File: src/rtl/cmutex_split6_sync.sv
// cmutex_split6_sync
//   Clocked six-way token splitter. A single upstream drive/data token is
//   steered to one of six downstream channels (i_sel). The channel is held
//   until its free pulse returns, then upstream is released with o_free.
//   Programmable DRIVE_DELAY / FREE_DELAY cycle counts stand in for the
//   delay elements of the asynchronous version.
//
// Ports
//   clk, rst      clock, synchronous active-high reset
//   i_drive       upstream token-valid pulse
//   i_sel, i_data destination channel (0..5) and payload, valid with i_drive
//   o_free        upstream release pulse
//   o_drive[5:0]  per-channel drive pulse (one-hot or zero)
//   o_data        captured payload, shared by all channels
//   i_free[5:0]   per-channel free pulses from downstream
//   o_busy        high whenever not IDLE
//   o_sel_err     pulse: token arrived with i_sel > 5
//   o_proto_err   pulse: protocol violation seen in the previous cycle
module cmutex_split6_sync #(
    parameter int DATA_WIDTH  = 32,
    parameter int DRIVE_DELAY = 4,
    parameter int FREE_DELAY  = 4
) (
    input  logic                  clk,
    input  logic                  rst,
    input  logic                  i_drive,
    input  logic [2:0]            i_sel,
    input  logic [DATA_WIDTH-1:0] i_data,
    output logic                  o_free,
    output logic [5:0]            o_drive,
    output logic [DATA_WIDTH-1:0] o_data,
    input  logic [5:0]            i_free,
    output logic                  o_busy,
    output logic                  o_sel_err,
    output logic                  o_proto_err
);

    typedef enum logic [1:0] {IDLE, DRV_DLY, WAIT_FREE, FREE_DLY} state_t;

    localparam logic [3:0] DRV_LOAD  = 4'(DRIVE_DELAY - 1);
    localparam logic [3:0] FREE_LOAD = 4'(FREE_DELAY - 1);

    state_t                state, state_d;
    logic [3:0]            cnt, cnt_d;
    logic [2:0]            r_sel, sel_d;
    logic [DATA_WIDTH-1:0] data_q, data_d;
    logic                  sel_err_q, sel_err_d;
    logic                  rej_free_q, rej_free_d;
    logic                  proto_q, proto_d;

    logic [5:0] sel_oh;
    logic [5:0] foreign;
    logic       drv_fire, free_win, free_hit, free_done;

    for (genvar k = 0; k < 6; k++) begin : g_ch
        assign sel_oh[k] = (r_sel == 3'(k));
    end

    assign drv_fire  = (state == DRV_DLY) && (cnt == 4'd0);
    // The selected channel may answer in the same cycle it is driven, so the
    // acceptance window opens on the drive cycle, not one cycle later.
    assign free_win  = drv_fire || (state == WAIT_FREE);
    assign foreign   = free_win ? (i_free & ~sel_oh) : i_free;
    assign free_hit  = free_win && |(i_free & sel_oh);
    assign free_done = (state == FREE_DLY) && (cnt == 4'd0);

    always_ff @(posedge clk) begin
        if (rst) begin
            state      <= IDLE;
            cnt        <= '0;
            r_sel      <= '0;
            data_q     <= '0;
            sel_err_q  <= 1'b0;
            rej_free_q <= 1'b0;
            proto_q    <= 1'b0;
        end else begin
            state      <= state_d;
            cnt        <= cnt_d;
            r_sel      <= sel_d;
            data_q     <= data_d;
            sel_err_q  <= sel_err_d;
            rej_free_q <= rej_free_d;
            proto_q    <= proto_d;
        end
    end

    always_comb begin
        state_d    = state;
        cnt_d      = cnt;
        sel_d      = r_sel;
        data_d     = data_q;
        sel_err_d  = 1'b0;
        rej_free_d = 1'b0;
        proto_d    = (i_drive && (state != IDLE)) || (|foreign);
        case (state)
            IDLE: begin
                if (i_drive) begin
                    if (i_sel <= 3'd5) begin
                        data_d  = i_data;
                        sel_d   = i_sel;
                        cnt_d   = DRV_LOAD;
                        state_d = DRV_DLY;
                    end else begin
                        // Bad select is bounced straight back upstream.
                        sel_err_d  = 1'b1;
                        rej_free_d = 1'b1;
                    end
                end
            end
            DRV_DLY: begin
                if (cnt != 4'd0) begin
                    cnt_d = cnt - 4'd1;
                end else if (free_hit) begin
                    cnt_d   = FREE_LOAD;
                    state_d = FREE_DLY;
                end else begin
                    state_d = WAIT_FREE;
                end
            end
            WAIT_FREE: begin
                if (free_hit) begin
                    cnt_d   = FREE_LOAD;
                    state_d = FREE_DLY;
                end
            end
            FREE_DLY: begin
                if (cnt != 4'd0) cnt_d = cnt - 4'd1;
                else             state_d = IDLE;
            end
            default: state_d = IDLE;
        endcase
    end

    assign o_drive     = drv_fire ? sel_oh : 6'b0;
    assign o_free      = free_done | rej_free_q;
    assign o_busy      = (state != IDLE);
    assign o_data      = data_q;
    assign o_sel_err   = sel_err_q;
    assign o_proto_err = proto_q;

endmodule

File: config.mk
export PLATFORM = ihp-sg13g2
export DESIGN_NAME = cmutex_split6_sync
export DESIGN_NICKNAME = d
export VERILOG_FILES = /design/src/rtl/cmutex_split6_sync.sv
export SDC_FILE = /design/constraint.sdc
export NUM_CORES = 1
export LEC_CHECK = 0
export ABC_AREA = 1
export BUFFER_PORTS_ARGS = -buffer_cell sg13g2_buf_4
export CORE_MARGIN = 20
export CORE_UTILIZATION = 45
export CTS_CLUSTER_SIZE = 6
export DETAILED_ROUTE_END_ITERATION = 10
export PLACE_DENSITY = 0.78
export SLEW_MARGIN = 20
export SYNTH_ARGS = -nofsm -noshare
export SYNTH_HDL_FRONTEND = slang
export SYNTH_SLANG_ARGS = --single-unit
File: constraint.sdc
create_clock -name clk -period 1.2 [get_ports clk]
set_input_delay 0.06 -clock clk [delete_from_list [all_inputs] [get_ports clk]]
set_output_delay 0.06 -clock clk [all_outputs]
set_load 0.1 [all_outputs]
# Word-level counts from Yosys, hierarchy flattened
# Cells that the tools add are included.
[op_classes]
n_mux = 16
addsub = 1
n_reduce_logical = 17
order_cmp = 1
n_bitwise = 6
n_eq_ne = 14
[op_table]
columns = ["operator", "n"]
rows = [
  ["$mux W4", 5],
  ["$pmux W4 S4", 1],
  ["$and A6 B6 Y6", 2],
  ["$mux W6", 2],
  ["$reduce_or A6 Y1", 2],
  ["$mux W2", 5],
  ["$ne A2 B2 Y1 const B", 5],
  ["$pmux W2 S4", 1],
  ["$eq A3 B2 Y1 const B", 2],
  ["$eq A3 B3 Y1 const B", 2],
  ["$not A6 Y6", 1],
  ["$reduce_and A3 Y1", 2],
  ["$reduce_and A5 Y1", 1],
  ["$eq A2 B2 Y1 const B", 2],
  ["$logic_and A1 B1 Y1", 4],
  ["$logic_not A4 Y1", 1],
  ["$reduce_bool A4 Y1", 1],
  ["$sub A4 B1 Y4 const B", 1],
  ["$eq A3 B1 Y1 const B", 1],
  ["$le A3 B3 Y1 const B", 1],
  ["$logic_not A3 Y1", 1],
  ["$reduce_or A3 Y1", 1],
  ["$eq A2 B1 Y1 const B", 1],
  ["$logic_not A2 Y1", 1],
  ["6 further kinds", 9],
]
[word_totals]
out_inout_bits = 42
register_bits = 43

# Logic depth before layout (Yosys ltp)
# Gate-level depths: netlist of run 1.
[depth]
depth_word = 7
mapped_depth = 10

# Worst setup path after synthesis of run 1
# No wires, ideal clock.
[synth_timing]
path_kind = "reg-to-reg"
from = "register state[0]"
to = "register cnt[0]"
t_arrival_ps = 1132
slack_ps = -52
n_path_buf = 0
stages_incl_launch_ff = 10
setup_time_ps = 120
synth_period_minus_slack_ps = 1252
required_time_ps = 1080
path_cell_list = "dfrbpq_1 > nor2_2 > inv_1 > nor2_1 > inv_1 > nand2_1 > inv_1 > nand3_1 > nor2_1 > nor2_1"
[synth_via]
elab_chain_cells = 7
elab_cells_between_ends = 14
[synth_rtl]
columns = ["element", "line", "source"]
rows = [
  ["start, declared", "43", "state_t state, state_d;"],
  ["start signal, assigned", "77", "state <= state_d;"],
  ["$eq A2 B1 Y1", "59, 95", ""],
  ["$logic_and A1 B1 Y1", "59", "assign drv_fire = (state == DRV_DLY) && (cnt == 4'd0);"],
  ["$logic_or A1 B1 Y1", "62", "assign free_win = drv_fire || (state == WAIT_FREE);"],
  ["$logic_and A1 B1 Y1", "64", "assign free_hit = free_win && |(i_free & sel_oh);"],
  ["$mux W4 (2 in a row)", "-", ""],
  ["$pmux W4 S4", "95", "case (state)"],
  ["end signal, assigned", "78", "cnt <= cnt_d;"],
  ["end, declared", "44", "logic [3:0] cnt, cnt_d;"],
]
# Several ways; a longest one is shown, not always the timed one.
# A chain may end at the register's enable or synchronous reset.

# Worst setup path in the final report of run 1
[layout_timing]
from = "register r_sel[1]"
to = "register state[0]"
[layout_via]
elab_chain_cells = 7
elab_cells_between_ends = 14
[layout_rtl]
columns = ["element", "line", "source"]
rows = [
  ["start, declared", "45", "logic [2:0] r_sel, sel_d;"],
  ["start signal, assigned", "79", "r_sel <= sel_d;"],
  ["$eq A3 B1 Y1 (tied with other cells)", "56", "assign sel_oh[k] = (r_sel == 3'(k));"],
  ["$and A6 B6 Y6 *", "64", ""],
  ["$reduce_or A6 Y1 *", "64", ""],
  ["$logic_and A1 B1 Y1 *", "64", ""],
  ["$mux W1", "113", "end else if (free_hit) begin"],
  ["$mux W2", "111", "if (cnt != 4'd0) begin"],
  ["$pmux W2 S4", "95", ""],
]
# Every way passes the cells marked *; elsewhere a longest branch is shown, timed or not. The select of a mux whose other input is x is not followed.

==> reports/results.ini, run 1 <==
[clock_network]
cts_max_level=3
clkTransAtPathRegs_ns=0.04
cts_made_buffers=9
cts_root_buf=buf_4
cts_buffer_depth=2
clk_latency_ns=0.23
cts_tree=built
cts_sinks=43

[floorplan]
n_tap_cell=0
die_x_microns=134
fp.dieArea_sq_um=18000
ios=86
rows=24
core_area_sq_um=8490
start_util=0.469
dieHeight_microns=134

[final_layout]
stdcell_count=434
multi_input_comb_area_sq_um=1480
syn2layout_area_growth_pct=48.1
num_antenna_cells=0
seqCellArea_sq_um=2110
fillCellCount=425
drive_above_1_share=0.283
final_nets=475

[routing]
vias=2113
wl_metal3_microns=3990
wl_metal4_microns=218
firstDrtPassIters=4
wl_metal2_microns=4630
top_layer=Metal5
routed_wl_microns=8850
antenna_left=0
drc_errors=0
routedWlPerCell_microns=20.4
drtIter0Drc=83
viasPerCell=4.87

[worst_setup_path]
critPathCapture=state[0]$_SDFFE_PP0P_
reg2reg_to=state[0]$_SDFFE_PP0P_
timing.rr.start=r_sel[1]$_SDFFE_PP0P_
start_kind=flop
cp-startpoint=r_sel[1]$_SDFFE_PP0P_
crit_type=flop to flop
worstPathRequired_ns=1.29
r2r_slack_ns=0.08
worstPathArrival_ns=1.21
critical_path.max_fanout=6
r2r_cells=9
cp-end-kind=flop

[grt]
track_usage=0.0691
grt_max_degree=9
grt_pass1_vias=2197
grt_first_pass_wirelength_microns=13500
antenna_found_initial=0
grt-ovfl-total=0

[placement]
numPortBuffers=85
hpwl_microns=7450
gp_routability_congestion=0.550
placed_cells=413

[sta]
setup_viol=0
fin_tns_setup_ns=0
fmax_ghz=0.893
drv_fanout=0
finalHoldViolations=0
maxSlewHeadroom=0.923
worst_clock_skew_ns=0.00446
drv_slew=0
min_period_ns=1.12
finalCritPeriodShare=0.934
tightest_slew_ns=0.192

[logic_synthesis]
ys_ff_latch=43
ys.warnings.count=1
seq_area_frac_synth=0.529
netlist_top_cells_area=dfrbpq_1 53%, a21oi_1 10%, o21ai_1 8.7%
synthCells=276
syn_area_sq_um=3980
synth_cell_type_count=21
avgSynthCellArea_sq_um=14.4
yosysTopAreaCell=dfrbpq_1
synth_top_area_share=0.529

[power_and_ir_drop]
power.density_nw_per_um2=700
irDropWorstVdd_v=0.00671
p_leak_nw=206

[outcome]
status=finished clean

[flow_run]
cap_violations=0

[worst_hold_path]
hp-class=primary input to flop

-- area by class of cell --
type | instances | share of cell area
Timing Repair Buffer | 114 | 0.262
Sequential cell | 43 | 0.358
Multi-Input combinational cell | 169 | 0.251
Inverter | 51 | 0.0495
Tie cell | 43 | 0.0529
Clock inverter | 5 | 0.00461
Clock buffer | 9 | 0.0221
-- state kept, by name (all words and copies together) (netlist names) --
name         cells
cnt              4
o_data          32
o_proto_err      1
r_sel            3
rej_free_q       1
state            2
-- worst min path at each step --
stage | startpoint | to | slack (ns) | depth (start not counted)
after floorplan | rst | cnt[2]$_SDFFE_PP0P_ | 0.11 | 1
after global placement | rst | cnt[2]$_SDFFE_PP0P_ | 0.21 | 2
after detailed placement | rst | state[1]$_SDFFE_PP0P_ | 0.21 | 2
after CTS | i_sel[1] | rej_free_q$_SDFF_PP0_ | 0.0003 | 3
after global routing | i_sel[1] | rej_free_q$_SDFF_PP0_ | 0.0002 | 3
final | i_sel[1] | rej_free_q$_SDFF_PP0_ | 0.008 | 3
-- cells in the mapped netlist --
cell type	number
nand2_1	27
dfrbpq_1	43
nand2_2	2
inv_4	2
nor2b_1	4
tiehi	1
a21oi_1	45
nor3_1	3
inv_2	1
buf_1	7
o21ai_1	38
inv_1	48
buf_2	3
a21oi_2	1
buf_8	1
nand2b_1	3
nand3_1	14
buf_4	1
nor2_2	6
nand2b_2	1
nor2_1	25
-- cells in the final DEF, fill, tap and decap left out, types with 3 or more instances in the layout --
master and instances:
nand2_1 27, buf_8 7, buf_1 19, nor2b_1 4, o21ai_1 38, nand3_1 14, nor2_2 9, tiehi 43
nor2_1 22, dfrbpq_1 40, buf_2 7, buf_4 88, inv_1 52, dfrbpq_2 3, nand2b_1 3, a21oi_1 45
-- kinds of logic (layout without fill, tap and decap cells) --
kind of cell / Yosys count / in the layout / share of synthesized area
AND/OR/NAND/NOR: 85 / 85 / 0.175
other: 1 / 43 / 0.00182
AO/OA/AOI/OAI: 84 / 84 / 0.193
flip-flops: 43 / 43 / 0.529
buffers and inverters: 63 / 179 / 0.102
-- metal layers --
layer,global-route usage,vias to the layer above
Metal5,0,-
Metal4,0,3
Metal3,0.111,34
Metal2,0.173,893
Metal1,-,1183
-- worst max-delay path, cell delays in order, from the launching register on --
cell	delay, ns
dfrbpq_1	0.25
inv_4	0.05
nor2_2	0.07
nand2_1	0.11
nor2b_1	0.10
a21oi_2	0.05
nand3_1	0.06
buf_4	0.11
nand2_1	0.07
nor3_1	0.12
-- what timing repair did --
item,4_1_cts,5_1_grt
hold buffers,1,1
setup endpoints to repair,7,13
setup buffers,1,4
gates resized for setup,4,11
endpoints found under the hold margin,3,1
pin swaps,1,2
-- power breakdown --
part           total (mW)  internal (mW)  switching, mW
logic                1.28          0.395          0.884
registers            2.24           2.16         0.0823
clock network       0.610          0.288          0.322
total                4.13           2.84           1.29
-- per-stage QoR --
step	worst slack (ns)	utilization	hold slack [ns]	power (mW)	instance area, sq um
floorplan	-0.0108	-	0.113	3.12	4290
global placement	0.0821	0.657	0.205	3.48	5580
detailed placement	0.0649	0.657	0.209	3.50	5580
CTS	0.00118	0.682	0.000316	4.12	5790
global route	-0.0311	0.695	0.000230	4.29	5900
finish	0.0797	0.695	0.00839	4.13	5900
(Power assumes the default switching activity.)
==> run 2: changes to the inputs <==
--- a/config.mk
+++ b/config.mk
@@ -12,6 +12,7 @@
 export CTS_CLUSTER_SIZE = 6
 export DETAILED_ROUTE_END_ITERATION = 10
 export PLACE_DENSITY = 0.78
+export RECOVER_POWER = 25
 export SLEW_MARGIN = 20
 export SYNTH_ARGS = -nofsm -noshare
 export SYNTH_HDL_FRONTEND = slang
==> run 2 against run 1 <==
  * First-iteration DRC count is 16% higher
  * Non-clock buffer count stayed put
  * Sequential power hardly changed
  * Core utilization is 1.7 points lower
  * Sequential share of layout area is 0.90 points higher
  * Die area stayed put
  * Hold slack worse by 0.0031 ns
  * Highest routed layer is now Metal4
==> reports/results.ini, run 2 (synthesized netlist as in run 1, its figures left out) <==
[routing]
drc_errors=0
wl_metal2_microns=4690
routed_wl_microns=8870
antenna_left=0
firstDrtPassIters=4
wl_metal3_microns=4020
drtIter0Drc=96
wl_metal4_microns=168
vias=2119
routedWlPerCell_microns=20.4
viasPerCell=4.88

[worst_setup_path]
slowest_stage=dfrbpq_1
cp-end-kind=output pin
crit_type=flop to output pin
worstPathCellList=nor3_1, buf_1, nor2b_1, buf_8
worstPathArrival_ns=1.06
worst-path-buf-inv=2
r2r_slack_ns=0.08
cp_top_family=simple AND/OR/NAND/NOR gates
reg2reg_to=state[0]$_SDFFE_PP0P_
cpPeakStageDelay_ns=0.23
worstPathRequired_ns=1.14
timing.rr.start=r_sel[1]$_SDFFE_PP0P_
critical_path.max_fanout=4
r2r_cells=9
start_kind=flop

[final_layout]
largest_register_ffs=32
num_antenna_cells=0
post-route-util=0.678
final_nets=475
fillCellCount=434
final_cell_mix=68 x buf_4, 52 x inv_1, 45 x a21oi_1
drive_above_1_share=0.237
syn2layout_area_growth_pct=44.5
final_common_cell=buf_4

[grt]
antenna_found_initial=0
grt-ovfl-total=0
grt_pass1_vias=2197
grt_max_degree=9
grt_first_pass_wirelength_microns=13500
track_usage=0.0691

[floorplan]
start_util=0.469
rows=24
n_tap_cell=0
fp.dieArea_sq_um=18000
core_area_sq_um=8490
dieHeight_microns=134
die_x_microns=134
ios=86

[clock_network]
cts_max_level=3
clkTransAtPathRegs_ns=0.04
cts_buffer_depth=2
cts_made_buffers=9
cts_sinks=43
cts_root_buf=buf_4
clk_latency_ns=0.23
cts_tree=built

[power_and_ir_drop]
power_mw=4.07
p_leak_nw=210
power.density_nw_per_um2=708
irDropWorstVdd_v=0.00655

[sta]
tightest_slew_ns=0.439
worst_clock_skew_ns=0.00400
drv_slew=0
drv_fanout=0
maxSlewHeadroom=0.825
fmax_ghz=0.892
setup_viol=0
setup_ws_ns=0.0786
min_period_ns=1.12
finalCritPeriodShare=0.934
finalHoldViolations=0

[worst_hold_path]
hp-class=primary input to flop
hold_depth=3
worstHoldEndpoint=rej_free_q$_SDFF_PP0_
min-delay-start=i_sel[1]

[placement]
preCtsSetupSlack_ns=0.0649
numPortBuffers=85
hpwl_microns=7450
gp_routability_congestion=0.550

[flow_run]
cap_violations=0

[outcome]
status=finished clean

-- run 2: worst reg2reg max path, stage by stage, from the launching register on --
cell and delay, ns:
dfrbpq_1 0.25, inv_4 0.05, nor2_2 0.07, nand2_1 0.11, nor2b_1 0.10, a21oi_2 0.05
nand3_1 0.06, buf_4 0.11, nand2_1 0.07, nor3_1 0.12
-- run 2: how the worst max path moves through the flow --
stage,from,to,cells past startpoint
finish,r_sel[1]$_SDFFE_PP0P_,o_drive[0],4
global placement,state[0]$_SDFFE_PP0P_,o_proto_err$_SDFF_PP0_,9
detailed placement,state[0]$_SDFFE_PP0P_,o_proto_err$_SDFF_PP0_,9
floorplan,state[0]$_SDFFE_PP0P_,o_drive[0],5
CTS,cnt[0]$_SDFFE_PP0P_,o_drive[1],5
global route,r_sel[1]$_SDFFE_PP0P_,state[0]$_SDFFE_PP0P_,9
-- run 2: cell type report --
class | instances | area, sq um | area share
sequential | 43 | 2110 | 0.367
multi-input combinational | 169 | 1480 | 0.257
timing repair buffer | 114 | 1400 | 0.243
tie | 43 | 312 | 0.0542
inverter | 51 | 292 | 0.0507
clock buffer | 9 | 131 | 0.0227
clock inverter | 5 | 27.2 | 0.00473
-- run 2: metal layers --
| layer | vias to the layer above | GRT usage | part of all wire |
|---|---|---|---|
| Metal1 | 1183 | - | - |
| Metal2 | 904 | 0.173 | 0.53 |
| Metal3 | 32 | 0.111 | 0.45 |
| Metal4 | 0 | 0 | 0.019 |
| Metal5 | - | 0 | 0 |
-- run 2: through the flow --
step	hold WS (ns)	instance area, sq um	setup TNS, ns	instances
floorplan	0.113	4290	-0.0619	318
global placement	0.205	5580	0	413
detailed placement	0.209	5580	0	413
CTS	0.000316	5790	0	429
global route	0.000230	5760	-0.0331	434
finish	0.00532	5760	0	434
-- run 2: repair_timing --
action | CTS | global route
setup buffers | 1 | 4
gates resized for setup | 4 | 11
hold buffers | 1 | 1
pin swaps | 1 | 2
hold endpoints to repair | 3 | 1
endpoints found under the setup margin | 7 | 13
-- run 2: power by group --
group          total (mW)  switching, mW  internal (mW)
sequential           2.24         0.0781           2.16
combinational        1.23          0.884          0.342
clock               0.612          0.324          0.288
==> run 3: changes to the inputs <==
==> constraint.sdc (replaced) <==
create_clock -name clk -period 1.2 [get_ports clk]
set_input_delay 0.06 -clock clk [delete_from_list [all_inputs] [get_ports clk]]
set_output_delay 0.06 -clock clk [all_outputs]
set_load 0.005 [all_outputs]
==> run 3 against run 2 <==
  * Combinational power decreased by 41%
  * Global-route usage increased by 0.074 points
  * Cell count decreased by 0.23%
  * Hold slack improved by 0.024 ns
  * Maximum frequency increased by 2.2%
  * Worst setup slack improved by 0.024 ns
  * Largest cell class unchanged
  * Non-clock buffer count decreased by 1
  * Clock power about the same
  * Count of clock-buffer cells in the layout unchanged
  * Register-to-register slack improved by 0.05 ns
  * Sequential share of layout area decreased by 0.46 points
==> reports/results.ini, run 3 (synthesized netlist as in run 1, its figures left out) <==
[worst_setup_path]
crit_type=primary input to flop
cp_top_family=buffers and inverters
reg2reg_to=o_proto_err$_SDFF_PP0_
cp-end-kind=flop
r2r_cells=10
slowest_stage=dlygate4sd3_1
worstPathRequired_ns=1.30
worst-path-buf-inv=4
r2r_slack_ns=0.13
crit_path_frequent_cell=a21oi_1
start_kind=primary input
worstPathCellList=dlygate4sd3_1, buf_4, a21oi_1, nand2_1, buf_1, buf_2, o21ai_1, a21oi_1
timing.rr.start=state[0]$_SDFFE_PP0P_
cpPeakStageDelay_ns=0.37
worstPathArrival_ns=1.20
critical_path.max_fanout=8

[routing]
firstDrtPassIters=4
antenna_left=0
drc_errors=0
routed_wl_microns=8690
wl_metal3_microns=3900
wl_metal4_microns=220
viasPerCell=4.82
routedWlPerCell_microns=20.1
drtIter0Drc=99
wl_metal2_microns=4540
vias=2086

[sta]
rsz0062_at_grt=false
drv_slew=0
maxSlewHeadroom=0.932
drv_fanout=0
setup_viol=0
fin_tns_setup_ns=0
whs_ns=0.0296
fmax_ghz=0.912
finalCritPeriodShare=0.914
tightest_slew_ns=0.171
setup_ws_ns=0.103
finalHoldViolations=0
worst_clock_skew_ns=0.00726
min_period_ns=1.10

[floorplan]
dieHeight_microns=134
fp.dieArea_sq_um=18000
die_x_microns=134
start_util=0.469
core_area_sq_um=8490
ios=86
n_tap_cell=0
rows=24

[grt]
grt_max_degree=9
grt_pass1_vias=2179
track_usage=0.0699
use_metal2=0.173
grt_util_metal4=0.000533
grt_first_pass_wirelength_microns=13600
antenna_found_initial=0
grt-ovfl-total=0
top_usage_layer=Metal2
grtUsagemetal3=0.114

[final_layout]
final_nets=474
final_common_cell=buf_4
fillCellCount=428
drive_above_1_share=0.215
final_cell_mix=74 x buf_4, 53 x inv_1, 45 x a21oi_1
multi_input_comb_area_sq_um=1480
largest_register_ffs=32
num_antenna_cells=0
seqCellArea_sq_um=2110
syn2layout_area_growth_pct=46.1

[placement]
numPortBuffers=85
gp_routability_congestion=0.556
preCtsSetupSlack_ns=0.0835
hpwl_microns=7140

[worst_hold_path]
hp-class=primary input to flop
min-delay-start=i_data[25]
worstHoldEndpoint=o_data[25]$_SDFFE_PP0P_
hold_depth=3

[power_and_ir_drop]
irDropWorstVdd_v=0.00554
p_leak_nw=203
power.density_nw_per_um2=612

[flow_run]
cap_violations=0

[outcome]
status=finished clean

[clock_network]
cts_made_buffers=9
clkTransAtPathRegs_ns=0.05
cts_sinks=43
cts_root_buf=buf_4
clk_latency_ns=0.23
cts_max_level=3
cts_tree=built
cts_buffer_depth=2

## run 3: changes by cell type in the layout (fill, tap and decap cells not counted), sizes merged
cell	previous run	this run
buf	121	98
dlygate4sd2	0	21
dlygate4sd3	2	3
## run 3: repair_timing
action | 4_1_cts | 5_1_grt
resized for setup | 0 | 4
hold endpoints to repair | 4 | 0
hold buffers | 3 | 0
endpoints found under the setup margin | 6 | 14
setup buffers | 2 | 1
pin swaps | 1 | 2
## run 3: area by class of cell
class,instances,area share
Timing Repair Buffer,113,0.254
Sequential cell,43,0.362
Clock inverter,5,0.00468
Clock buffer,9,0.0224
Tie cell,43,0.0536
Multi-Input combinational cell,169,0.253
Inverter,51,0.0499
## run 3: how the worst max path moves through the flow
stage	from	slack, ns	cells after the start	endpoint
global placement	r_sel[0]$_SDFFE_PP0P_	0.13	9	cnt[0]$_SDFFE_PP0P_
floorplan	r_sel[2]$_SDFFE_PP0P_	0.24	9	cnt[0]$_SDFFE_PP0P_
finish	i_sel[1]	0.10	8	o_data[26]$_SDFFE_PP0P_
detailed placement	r_sel[2]$_SDFFE_PP0P_	0.08	9	cnt[0]$_SDFFE_PP0P_
global route	state[0]$_SDFFE_PP0P_	0.002	10	o_proto_err$_SDFF_PP0_
CTS	i_sel[1]	0.06	8	o_data[26]$_SDFFE_PP0P_
## run 3: worst register-to-register path: cells and delay by family (launching register included)
family / cells / stage delay, ns
and+or+nand+nor: 7 / 0.48
buffers and inverters: 2 / 0.18
AOI/OAI and AO/OA: 1 / 0.08
DFF: 1 / 0.22
## run 3: power by group
part | total [mW] | internal, mW | switching [mW]
Combinational | 0.721 | 0.356 | 0.365
Sequential | 2.23 | 2.16 | 0.0741
Clock | 0.610 | 0.288 | 0.321
Total | 3.56 | 2.80 | 0.760
## run 3: metrics by stage
stage               total power [mW]  utilization  instances  area, sq um
global placement                2.96        0.656        413         5570
detailed placement              2.98        0.656        413         5570
global route                    3.74        0.685        433         5820
CTS                             3.59        0.682        432         5790
finish                          3.56        0.685        433         5820
floorplan                       2.60            -        318         4290
## run 3: routing by layer
layer,vias up,part of all wire
Metal3,37,0.45
Metal4,2,0.025
Metal1,1181,-
Metal2,866,0.52
Metal5,-,0.0024
